==> config.mk <==
export PLATFORM = asap7
export DESIGN_NAME = seg_scan_display
export DESIGN_NICKNAME = d
export VERILOG_FILES = /design/src/rtl/seg_scan_display.sv
export SDC_FILE = /design/constraint.sdc
export NUM_CORES = 1
export LEC_CHECK = 0
export BUFFER_PORTS_ARGS = -buffer_cell BUFx4_ASAP7_75t_R
export CELL_PAD_IN_SITES_DETAIL_PLACEMENT = 0
export CELL_PAD_IN_SITES_GLOBAL_PLACEMENT = 1
export CORE_MARGIN = 1.2
export CORE_UTILIZATION = 50
export CORNER = BC
export CTS_CLUSTER_DIAMETER = 40
export CTS_CLUSTER_SIZE = 10
export DETAILED_ROUTE_END_ITERATION = 7
export PLACE_DENSITY_LB_ADDON = 0.1
export SYNTH_ARGS = -nofsm -noshare
export SYNTH_HDL_FRONTEND = slang
export SYNTH_SLANG_ARGS = --single-unit
==> constraint.sdc <==
# times in ps, capacitances in fF
create_clock -name clk -period 310 [get_ports clk]
set_input_delay 15.5 -clock clk [delete_from_list [all_inputs] [get_ports clk]]
set_output_delay 15.5 -clock clk [all_outputs]
set_load 0.5 [all_outputs]
==> src/rtl/seg_scan_display.sv <==
// Multiplexed seven-segment controller: latches a value as hex or as BCD
// (sequential double-dabble), then scans DIGITS digits at a prescaled rate.
module seg_scan_display #(
  parameter int DIGITS     = 4,
  parameter int DATA_W     = 12,
  parameter int PRESCALE   = 50000,
  parameter int ACTIVE_LOW = 1
) (
  input  logic              clk,
  input  logic              rst,
  input  logic [DATA_W-1:0] value,
  input  logic              load,
  input  logic              dec_mode,
  input  logic              blank_lz,
  output logic [6:0]        seg,
  output logic              dp,
  output logic [DIGITS-1:0] an,
  output logic              busy,
  output logic              done
);
  // BCD digits covering the whole DATA_W range, never fewer than DIGITS
  localparam int   BCD_MIN = (DATA_W + 2) / 3;
  localparam int   BCD_N   = (BCD_MIN > DIGITS) ? BCD_MIN : DIGITS;
  localparam int   SRW     = 4 * BCD_N + DATA_W;
  localparam int   CW      = $clog2(DATA_W + 1);
  localparam int   PW      = (PRESCALE > 1) ? $clog2(PRESCALE) : 1;
  localparam int   IW      = (DIGITS > 1) ? $clog2(DIGITS) : 1;
  localparam logic POL     = (ACTIVE_LOW != 0);

  typedef enum logic [1:0] {S_IDLE, S_CAP, S_CONV} state_t;

  state_t                 r_state;
  logic                   r_dec;
  logic [SRW-1:0]         r_sr;
  logic [CW-1:0]          r_cnt;
  logic [DIGITS-1:0][3:0] r_disp;
  logic                   r_ovf;
  logic                   r_busy;
  logic                   r_done;
  logic [PW-1:0]          r_pre;
  logic [IW-1:0]          r_idx;
  logic [DIGITS-1:0]      r_an;
  logic [6:0]             r_seg;

  logic [SRW-1:0]         w_adj;
  logic [SRW-1:0]         w_sr_nx;
  logic [DIGITS-1:0][3:0] w_hex;
  logic [DIGITS-1:0][3:0] w_bcd_lo;
  logic                   w_ovf;
  logic                   w_tick;
  logic [IW-1:0]          w_idx_nx;
  logic [DIGITS-1:0]      w_uz;
  logic [DIGITS-1:0][6:0] w_pat;
  logic [6:0]             w_seg_sel;
  logic [DIGITS-1:0]      w_an_sel;

  function automatic logic [6:0] hex7(input logic [3:0] n);
    case (n)
      4'h0: hex7 = 7'h3F;  4'h1: hex7 = 7'h06;  4'h2: hex7 = 7'h5B;  4'h3: hex7 = 7'h4F;
      4'h4: hex7 = 7'h66;  4'h5: hex7 = 7'h6D;  4'h6: hex7 = 7'h7D;  4'h7: hex7 = 7'h07;
      4'h8: hex7 = 7'h7F;  4'h9: hex7 = 7'h6F;  4'hA: hex7 = 7'h77;  4'hB: hex7 = 7'h7C;
      4'hC: hex7 = 7'h39;  4'hD: hex7 = 7'h5E;  4'hE: hex7 = 7'h79;  default: hex7 = 7'h71;
    endcase
  endfunction

  // one double-dabble iteration: adjust every BCD digit, then shift the lot
  always_comb begin
    w_adj = r_sr;
    for (int k = 0; k < BCD_N; k++)
      if (r_sr[DATA_W+4*k +: 4] >= 4'd5)
        w_adj[DATA_W+4*k +: 4] = r_sr[DATA_W+4*k +: 4] + 4'd3;
    w_sr_nx = {w_adj[SRW-2:0], 1'b0};
  end

  always_comb begin
    w_ovf = 1'b0;
    for (int k = DIGITS; k < BCD_N; k++)
      w_ovf = w_ovf | (|r_sr[DATA_W+4*k +: 4]);
  end

  assign w_hex    = (4*DIGITS)'(r_sr[DATA_W-1:0]);
  assign w_bcd_lo = r_sr[DATA_W +: 4*DIGITS];

  always_ff @(posedge clk) begin
    if (rst) begin
      r_state <= S_IDLE;
      r_dec   <= 1'b0;
      r_sr    <= '0;
      r_cnt   <= '0;
      r_disp  <= '0;
      r_ovf   <= 1'b0;
      r_busy  <= 1'b0;
      r_done  <= 1'b0;
    end else begin
      r_done <= 1'b0;
      case (r_state)
        S_IDLE: if (load) begin
          r_sr    <= SRW'(value);
          r_dec   <= dec_mode;
          r_state <= S_CAP;
        end
        S_CAP: if (!r_dec) begin
          r_disp  <= w_hex;
          r_ovf   <= 1'b0;
          r_done  <= 1'b1;
          r_state <= S_IDLE;
        end else begin
          r_sr    <= w_sr_nx;
          r_cnt   <= CW'(1);
          r_busy  <= 1'b1;
          r_state <= S_CONV;
        end
        S_CONV: if (r_cnt == CW'(DATA_W)) begin
          r_disp  <= w_bcd_lo;
          r_ovf   <= w_ovf;
          r_busy  <= 1'b0;
          r_done  <= 1'b1;
          r_state <= S_IDLE;
        end else begin
          r_sr  <= w_sr_nx;
          r_cnt <= r_cnt + CW'(1);
        end
        default: r_state <= S_IDLE;
      endcase
    end
  end

  assign w_tick   = (r_pre == PW'(PRESCALE - 1));
  assign w_idx_nx = (r_idx == IW'(DIGITS - 1)) ? '0 : r_idx + IW'(1);

  for (genvar d = 0; d < DIGITS; d++) begin : g_dig
    assign w_uz[d]  = ~|r_disp[DIGITS-1:d];
    assign w_pat[d] = r_ovf                        ? 7'h40 :
                      (blank_lz && d > 0 && w_uz[d]) ? 7'h00 : hex7(r_disp[d]);
  end

  always_comb begin
    w_seg_sel = '0;
    w_an_sel  = '0;
    for (int d = 0; d < DIGITS; d++)
      if (w_idx_nx == IW'(d)) begin
        w_seg_sel   = w_pat[d];
        w_an_sel[d] = 1'b1;
      end
  end

  always_ff @(posedge clk) begin
    if (rst) begin
      r_pre <= '0;
      r_idx <= '0;
      r_an  <= {DIGITS{POL}};
      r_seg <= {7{POL}};
    end else if (w_tick) begin
      r_pre <= '0;
      r_idx <= w_idx_nx;
      r_an  <= w_an_sel ^ {DIGITS{POL}};
      r_seg <= w_seg_sel ^ {7{POL}};
    end else begin
      r_pre <= r_pre + PW'(1);
    end
  end

  assign seg  = r_seg;
  assign an   = r_an;
  assign dp   = POL;
  assign busy = r_busy;
  assign done = r_done;
endmodule

==> impl_metrics.env, run 1 <==
export IMPL_status="finished, final reports clean"
export IMPL_drtAntennaViolNets=0
export IMPL_cp_slowest_stage_delay_ps=58
export IMPL_firstDrtPassIters=4
export IMPL_seqPwrFrac_pct=53.9
export IMPL_synthArstFlopShare_pct=0
export IMPL_hold_depth=2
export IMPL_antennaDiodeCount=0
export IMPL_syn_area_per_cell_um2=0.1314
export IMPL_tightest_slew_ps=114.4
export IMPL_vias=5783
export IMPL_path_cells="INVx2 -> AND4x2 -> OA33x2 -> AO21x1 -> INVx8 -> OR4x1 -> OA211x2"
export IMPL_startpoint="r_state[1]$_SDFFE_PP0P_"
export IMPL_hold_path_startpoint="rst"
export IMPL_arrival_ps=317
export IMPL_worst_ep_required_time_ps=362
export IMPL_synth_area_um2=83.70
export IMPL_die_x_um=15.34
export IMPL_grt_busiest_layer="M2"
export IMPL_finalCriticalPeriod_ps=265.1
export IMPL_relSlewSlack_pct=64.26
export IMPL_htreeDepth=3
export IMPL_place_hpwl_mm=1.142
export IMPL_area_delta_synth_final_pct=7.176
export IMPL_fin_skew_ps=4.134
export IMPL_cts_repair_resized=0
export IMPL_fin_nets=671
export IMPL_grt_usage_pct=8.438
export IMPL_synth_cells=637
export IMPL_synthesis_nets=654
export IMPL_path_clk_slew_ps=26
export IMPL_ys_ff_latch=110
export IMPL_power_density_nw_per_um2=11770
export IMPL_hp_class="input port to flop"
export IMPL_crit_family="compound AO/OA/AOI/OAI gates"
export IMPL_grt_max_degree=54
export IMPL_synth_cell_types=47
export IMPL_drc=0
export IMPL_viasPerCell=7.680
export IMPL_fin_crit_sh_pct=85.52
export IMPL_clk_path_buf_depth=2
export IMPL_die_y_um=15.34
export IMPL_reg2reg_from="r_state[1]$_SDFFE_PP0P_"
export IMPL_p_sw_uw=288.5
export IMPL_maxCapViolCount=0
export IMPL_finalSetupViolations=0
export IMPL_ys_seq_area_share_pct=38.32
export IMPL_rsz0062_at_grt="false"
export IMPL_worstSetupPathType="flop to flop"
export IMPL_tns_ps=0
export IMPL_pre_cts_slack_ps=44.69
export IMPL_netSwitchingFraction_pct=27.32
export IMPL_ir_drop_mv=3.420
export IMPL_comb_power_share_pct=11.6
export IMPL_p_leak_uw=0.05889
export IMPL_worst_slack_ps=44.89
export IMPL_clock_latency_ps=53
export IMPL_port_buffers=29
export IMPL_grt_use_m3_pct=17.74
export IMPL_crit_buf_inv=2
export IMPL_cts_root_buf="BUFx4"
export IMPL_crit_cells=7
export IMPL_rows=47
export IMPL_drt_wirelength_per_cell_um=2.131
export IMPL_grt_ovfl_total=0
export IMPL_r2r_slack_ps=45
export IMPL_crit_slowest_cell="DFFHQNx1"
export IMPL_numCtsBuffers=9
export IMPL_layout_drive_gt1_share_pct=37.63
export IMPL_cp_end_kind="flop"
export IMPL_dieArea_um2=235.3
export IMPL_cts_tree="built"
export IMPL_routed_wl_mm=1.605
export IMPL_grt_pass1_wl_mm=2.572
export IMPL_ios=31
export IMPL_finalMaxSlewViolations=0
export IMPL_grt_pass1_vias=5157
export IMPL_hold_violations=0
export IMPL_m2_usage_pct=19.17
export IMPL_yosys_warnings=1
export IMPL_p_int_uw=767.4
export IMPL_worst_path_max_fanout=18
export IMPL_grt_use_m4_pct=2.443
export IMPL_initial_core_util_pct=51.32
export IMPL_synth_flop_cell="DFFHQNx1"
export IMPL_fp_coreArea_um2=163.1
export IMPL_cts_sinks=110
export IMPL_globalplace_congestion=0.5897
export IMPL_p_clk_share_pct=34.5
export IMPL_drt_iter0_drc=211
export IMPL_worstRegToRegCells=7
export IMPL_setup_worst_path_start_class="flop"
export IMPL_max_freq_mhz=3772
## layout make-up
| cell class | count | area [µm²] |
|---|---|---|
| Tie cell | 1 | 0.04374 |
| Clock inverter | 5 | 0.8311 |
| Sequential cell | 110 | 32.08 |
| Fill cell | 864 | 73.38 |
| Timing Repair Buffer | 51 | 4.651 |
| Tap cell | 94 | 2.741 |
| Clock buffer | 11 | 1.589 |
| Inverter | 45 | 2.449 |
| Multi-Input combinational cell | 436 | 45.33 |
## logic make-up (layout without fill, tap and decap cells)
group	after synthesis	after routing	share of synthesized area [%]
and+or+nand+nor	243	243	26.88
DFF	110	110	38.32
buffers and inverters	90	112	7.473
other	1	1	0.05226
AOI/OAI and AO/OA	181	181	25.10
adders and majority gates	4	4	0.6271
xor gates and xnor gates	8	8	1.550
## through the flow
stage                     total power (µW)  hold slack [ps]  util (%)  area (µm²)  std cells
after floorplan                      692.4            26.58         -       83.70        637
after global placement               708.0            42.41     52.81       86.12        721
after detailed placement             709.1            43.97     52.81       86.12        721
after CTS                             1057          0.07755     54.87       89.49        750
after global routing                  1079            2.117     55.01       89.71        753
final                                 1056            2.310     55.01       89.71        753
## worst paths after layout
kind / endpoint
max: flop
min: r_sr[27]$_SDFFE_PP0P_
max reg2reg: flop
min reg2reg: r_sr[9]$_SDFFE_PP0P_
## worst register-to-register path, stage delays in order (launching register included)
cell and delay [ps]:
DFFHQNx1 58, INVx2 20, AND4x2 48, OA33x2 31
AO21x1 42, INVx8 11, OR4x1 26, OA211x2 27
## synthesized netlist by cell type (3+ instances only)
library cell | instances | area, µm²
AND2x2 | 16 | 1.400
AND2x4 | 4 | 0.5832
AND3x1 | 27 | 2.362
AND4x1 | 6 | 0.6124
AO21x1 | 40 | 3.499
AO21x2 | 5 | 0.5103
AO221x1 | 6 | 0.8748
AO22x1 | 3 | 0.3937
AO32x1 | 3 | 0.3499
AOI211x1 | 8 | 1.400
AOI21x1 | 9 | 1.050
BUFx2 | 29 | 2.114
BUFx3 | 10 | 0.8748
BUFx6f | 4 | 0.5832
DFFHQNx1 | 110 | 32.08
INVx1 | 27 | 1.181
INVx2 | 11 | 0.6415
INVx3 | 3 | 0.2187
INVx4 | 3 | 0.2624
MAJx2 | 4 | 0.5249
NAND2x1 | 60 | 5.249
NOR2x1 | 15 | 1.312
OA211x2 | 25 | 2.916
OA21x2 | 45 | 4.593
OA222x2 | 6 | 1.050
OA22x2 | 11 | 1.604
OA33x2 | 8 | 1.166
OAI21x1 | 5 | 0.5832
OAI22x1 | 7 | 1.021
OR2x2 | 17 | 1.487
OR3x1 | 59 | 5.161
OR3x2 | 4 | 0.4082
OR4x1 | 19 | 1.939
OR4x2 | 6 | 0.6998
XNOR2x2 | 4 | 0.6415
XOR2x2 | 3 | 0.4811
## routing by layer
metal | vias up | wire, µm
M1 | 2323 | -
M2 | 3192 | 646
M3 | 253 | 835
M4 | 15 | 106
M5 | 0 | 17
M6 | 0 | 0
M7 | - | 0
## layout by cell type, fill, tap and decap left out, types with 19 or more instances in the layout
cell and count:
AND3x1 27, AO21x1 40, BUFx4 38, DFFHQNx1 110, INVx1 27, NAND2x1 60
OA211x2 25, OA21x2 45, OR3x1 59, OR4x1 19
## power groups by stage
stage	combinational, µW	sequential [µW]	clock, µW
floorplan	106	587	0
global placement	117	591	0
detailed placement	118	591	0
CTS	122	569	366
global route	128	570	381
finish	123	569	364
## repair_timing
action,4_1_cts,5_1_grt
endpoints found under the hold margin,11,3
hold buffers,13,3
setup buffers,0,0
(Power assumes the default switching activity.)
==> inputs of run 2 (changes only) <==
- CORE_MARGIN: 1.2 -> 0.75
- TNS_END_PERCENT: unset -> 30
==> run 2 against run 1 <==
Compared with the run above:
- combinational power about the same
- largest cell class unchanged
- power shrank 9.9%
- critical path type unchanged
- highest routed layer unchanged
- clock power shrank 28%
==> impl_metrics.env, run 2 (synthesis results as in run 1) <==
export IMPL_worst_path_max_fanout=18
export IMPL_p_clk_share_pct=27.5
export IMPL_fill_cells=827
export IMPL_cts_repair_resized=0
export IMPL_cts_sinks=110
export IMPL_fin_util_pct=53.95
export IMPL_post_cts_setup_buffer_count=0
export IMPL_final_common_cell="DFFHQNx1"
export IMPL_cp_slowest_stage_delay_ps=58
export IMPL_rows=47
export IMPL_place_hpwl_mm=1.096
export IMPL_fp_coreArea_um2=163.8
export IMPL_grt_ovfl_total=0
export IMPL_setup_worst_path_start_class="flop"
export IMPL_crit_family="compound AO/OA/AOI/OAI gates"
export IMPL_antennaDiodeCount=0
export IMPL_cts_hold_buf=13
export IMPL_die_x_um=14.44
export IMPL_fin_skew_ps=3.961
export IMPL_relSlewSlack_pct=50.54
export IMPL_htreeDepth=3
export IMPL_hold_violations=0
export IMPL_grt_pass1_wl_mm=2.461
export IMPL_p_int_uw=697.7
export IMPL_ir_drop_mv=2.949
export IMPL_p_sw_uw=254.1
export IMPL_arrival_ps=314
export IMPL_crit_buf_inv=1
export IMPL_layout_common_cells="DFFHQNx1 (110), NAND2x1 (60), OR3x1 (59)"
export IMPL_cts_tree="built"
export IMPL_die_y_um=14.44
export IMPL_maxCapViolCount=0
export IMPL_path_cells="AND2x4 -> AND4x2 -> OA33x2 -> AO21x1 -> INVx8 -> OR4x1 -> OA211x2"
export IMPL_numCtsBuffers=9
export IMPL_seqPwrFrac_pct=59.7
export IMPL_firstDrtPassIters=4
export IMPL_place_inst=720
export IMPL_fin_nets=667
export IMPL_routed_wl_mm=1.525
export IMPL_hp_class="input port to flop"
export IMPL_cp_end_kind="flop"
export IMPL_clock_latency_ps=51
export IMPL_grt_pass1_vias=5128
export IMPL_grt_max_degree=54
export IMPL_status="finished, final reports clean"
export IMPL_finalMaxSlewViolations=0
export IMPL_port_buffers=29
export IMPL_dieArea_um2=208.5
export IMPL_crit_slowest_cell="DFFHQNx1"
export IMPL_drt_iter0_drc=207
export IMPL_comb_power_share_pct=12.8
export IMPL_fin_crit_sh_pct=84.95
export IMPL_vias=5766
export IMPL_stdcell_count=746
export IMPL_tns_ps=0
export IMPL_clk_path_buf_depth=2
export IMPL_cts_root_buf="BUFx4"
export IMPL_viasPerCell=7.729
export IMPL_area_delta_synth_final_pct=5.556
export IMPL_path_clk_slew_ps=23
export IMPL_max_freq_mhz=3797
export IMPL_tightest_slew_ps=158.3
export IMPL_power_density_nw_per_um2=10770
export IMPL_initial_core_util_pct=51.11
export IMPL_rsz0062_at_grt="false"
export IMPL_ios=31
export IMPL_finalCriticalPeriod_ps=263.3
export IMPL_netSwitchingFraction_pct=26.70
export IMPL_p_leak_uw=0.05788
export IMPL_worst_ep_required_time_ps=361
export IMPL_drt_wirelength_per_cell_um=2.044
export IMPL_layout_drive_gt1_share_pct=36.96
export IMPL_drtAntennaViolNets=0
export IMPL_finalSetupViolations=0
export IMPL_grt_usage_pct=8.984
export IMPL_drc=0
export IMPL_worstSetupPathType="flop to flop"
export IMPL_hold_ws_ps=2.159
export IMPL_globalplace_congestion=0.5732
-- run 2: final cells by class --
cell class	instances	area, µm²	share of cell area [%]
tap	94	2.741	3.102
tie	1	0.04374	0.04950
multi-input combinational	436	45.33	51.30
sequential	110	32.08	36.30
timing repair buffer	47	4.403	4.983
clock buffer	10	1.035	1.172
inverter	45	2.449	2.772
clock inverter	3	0.2770	0.3135
-- run 2: worst reg2reg max path: stages (launching register included) --
cell and delay [ps]:
DFFHQNx1 58, AND2x4 21, AND4x2 47, OA33x2 32
AO21x1 41, INVx8 12, OR4x1 27, OA211x2 27
-- run 2: power by group through the flow --
stage	clock network [µW]	logic, µW	registers, µW
floorplan	0	106	587
global placement	0	117	591
detailed placement	0	118	590
CTS	264	122	568
global route	279	127	569
finish	262	122	568
-- run 2: routing by layer --
layer / share of wire, % / global-route usage [%] / vias to the layer above / wire length [µm]
M7: 0 / 0 / - / 0
M6: 0 / 0 / 0 / 0
M5: 1.6 / 2.493 / 0 / 25
M4: 5.6 / 1.799 / 22 / 85
M3: 50 / 18.55 / 246 / 770
M2: 42 / 20.74 / 3186 / 643
M1: - / - / 2312 / -
-- run 2: metrics by stage --
| stage | worst slack (ps) | instance area [µm²] | total power [µW] |
|---|---|---|---|
| after floorplan | 78.55 | 83.70 | 692.4 |
| after global placement | 49.98 | 86.09 | 707.7 |
| after detailed placement | 46.91 | 86.09 | 708.4 |
| after CTS | 49.50 | 88.35 | 953.6 |
| after global routing | 41.73 | 88.35 | 975.2 |
| final | 46.67 | 88.35 | 951.8 |
-- run 2: path summary, 6_finish.rpt --
check,slack (ps),cells past startpoint,start,to
setup / recovery,47,7,r_cnt[0]$_SDFFE_PP0P_,flop
hold / removal,2,2,rst,r_sr[25]$_SDFFE_PP0P_
setup reg to reg,47,7,r_cnt[0]$_SDFFE_PP0P_,flop
hold reg to reg,44,1,r_sr[5]$_SDFFE_PP0P_,r_sr[5]$_SDFFE_PP0P_
==> inputs of run 3 (changes only) <==
- clock period: 310 -> 270 ps (I/O delays scaled with it)
==> run 3 against run 2 <==
Compared with the run above:
- cell count is 3.5% higher
- critical path depth unchanged
- first-iteration DRC count is 1.9% lower
- largest power group unchanged
- clock power up 55%
- power increased by 27%
- worst hold slack improved by 4.9 ps
==> impl_metrics.env, run 3 (synthesis results as in run 1) <==
export IMPL_power_density_nw_per_um2=13190
export IMPL_routed_wl_mm=1.570
export IMPL_finalSetupViolations=0
export IMPL_ir_drop_mv=4.753
export IMPL_hp_class="input port to flop"
export IMPL_drc=0
export IMPL_layout_common_cells="DFFHQNx1 (110), NAND2x1 (60), OR3x1 (59)"
export IMPL_cts_repair_resized=0
export IMPL_fin_crit_sh_pct=95.05
export IMPL_seq_area_um2=32.08
export IMPL_stdcell_count=772
export IMPL_drt_wirelength_per_cell_um=2.034
export IMPL_port_buffers=29
export IMPL_finalMaxSlewViolations=0
export IMPL_place_hpwl_mm=1.132
export IMPL_globalplace_congestion=0.5391
export IMPL_worst_ep_required_time_ps=313
export IMPL_cts_hold_buf=24
export IMPL_area_delta_synth_final_pct=9.563
export IMPL_startpoint="r_state[1]$_SDFFE_PP0P_"
export IMPL_grt_busiest_layer="M2"
export IMPL_grt_pass1_wl_mm=2.565
export IMPL_grt_use_m3_pct=19.57
export IMPL_p_leak_uw=0.06045
export IMPL_fill_cells=845
export IMPL_r2r_slack_ps=13
export IMPL_vias=5780
export IMPL_status="finished, final reports clean"
export IMPL_relSlewSlack_pct=72.53
export IMPL_place_area_um2=87.14
export IMPL_reg2reg_from="r_state[1]$_SDFFE_PP0P_"
export IMPL_grt_usage_pct=9.428
export IMPL_worstRegToRegCells=7
export IMPL_fin_skew_ps=4.319
export IMPL_dieArea_um2=208.5
export IMPL_worstSetupPathType="flop to flop"
export IMPL_hold_depth=5
export IMPL_rows=47
export IMPL_worst_path_max_fanout=18
export IMPL_grt_max_degree=42
export IMPL_place_inst=732
export IMPL_arrival_ps=300
export IMPL_firstDrtPassIters=4
export IMPL_rsz0062_at_grt="false"
export IMPL_grt_ovfl_total=0
export IMPL_max_freq_mhz=3897
export IMPL_fin_nets=690
export IMPL_path_clk_slew_ps=25
export IMPL_die_x_um=14.44
export IMPL_drt_iter0_drc=203
export IMPL_maxCapViolCount=0
export IMPL_cts_sinks=110
export IMPL_drtAntennaViolNets=0
export IMPL_tightest_slew_ps=87.90
export IMPL_min_to="r_state[0]$_SDFFE_PP0P_"
export IMPL_cts_root_buf="BUFx4"
export IMPL_post_cts_setup_buffer_count=0
export IMPL_htreeDepth=3
export IMPL_grt_pass1_vias=5316
export IMPL_clock_latency_ps=52
export IMPL_multiInputGateArea_um2=45.33
export IMPL_cp_end_kind="flop"
export IMPL_viasPerCell=7.487
export IMPL_die_y_um=14.44
export IMPL_m2_usage_pct=21.67
export IMPL_final_area_um2=91.71
export IMPL_tns_ps=0
export IMPL_finalCriticalPeriod_ps=256.6
export IMPL_initial_core_util_pct=51.11
export IMPL_setup_worst_path_start_class="flop"
export IMPL_layout_drive_gt1_share_pct=39.38
export IMPL_hold_path_startpoint="load"
export IMPL_clk_path_buf_depth=2
export IMPL_antennaDiodeCount=0
export IMPL_hold_violations=0
export IMPL_cts_tree="built"
export IMPL_numCtsBuffers=9
export IMPL_grt_use_m4_pct=2.613
export IMPL_final_common_cell="DFFHQNx1"
export IMPL_fp_coreArea_um2=163.8
export IMPL_ios=31
## run 3: changes by cell type in the layout (fill, tap and decap cells not counted), sizes merged
| cell | previous run | this run |
|---|---|---|
| BUF | 57 | 82 |
| CKINVDC | 0 | 3 |
| INV | 48 | 46 |
## run 3: report_power, final
group          internal, µW  switching, µW  leakage [µW]
clock network           179            227       0.00186
logic                  75.5           76.5        0.0419
registers               636           15.1        0.0167
total                   891            318        0.0605
## run 3: cell type report
cell class / count / share of cell area, %
repair buffers: 70 / 6.820
flip-flops and latches: 110 / 34.98
tie cells: 1 / 0.04769
clock buffers: 12 / 1.860
multi-input cells: 436 / 49.43
well taps: 94 / 2.989
inverters: 45 / 2.671
clock inverters: 4 / 1.208
## run 3: metal layers
| metal | wire [µm] | vias up |
|---|---|---|
| M2 | 644 | 3124 |
| M1 | - | 2360 |
| M5 | 23 | 0 |
| M4 | 101 | 17 |
| M7 | 0 | - |
| M6 | 0 | 0 |
| M3 | 800 | 279 |
## run 3: worst max-delay path by stage
stage                                      end  cells past startpoint  slack [ps]
after floorplan           r_pre[15]$_SDFF_PP0_                      6          39
after global placement                    flop                      7          19
after detailed placement                  flop                      7          17
after CTS                                 flop                      7          18
after global routing                      flop                      7           7
final                                     flop                      7          13
## run 3: stage by stage
| stage | setup WS (ps) | utilization, % | hold slack [ps] | power [µW] |
|---|---|---|---|---|
| after floorplan | 38.55 | - | 24.58 | 795.0 |
| after global placement | 19.47 | 53.21 | 41.71 | 817.5 |
| after detailed placement | 16.67 | 53.21 | 41.75 | 818.1 |
| after CTS | 18.33 | 56.00 | 4.481 | 1216 |
| after global routing | 6.704 | 56.00 | 5.689 | 1240 |
| final | 13.37 | 56.00 | 7.089 | 1210 |
## run 3: worst max-delay path, cell delays in order (launching register included)
cell and delay [ps]:
DFFHQNx1 55, BUFx3 33, OR4x2 44, OA22x2 23, AO21x2 29, INVx2 19
AO221x1 23, OA211x2 19
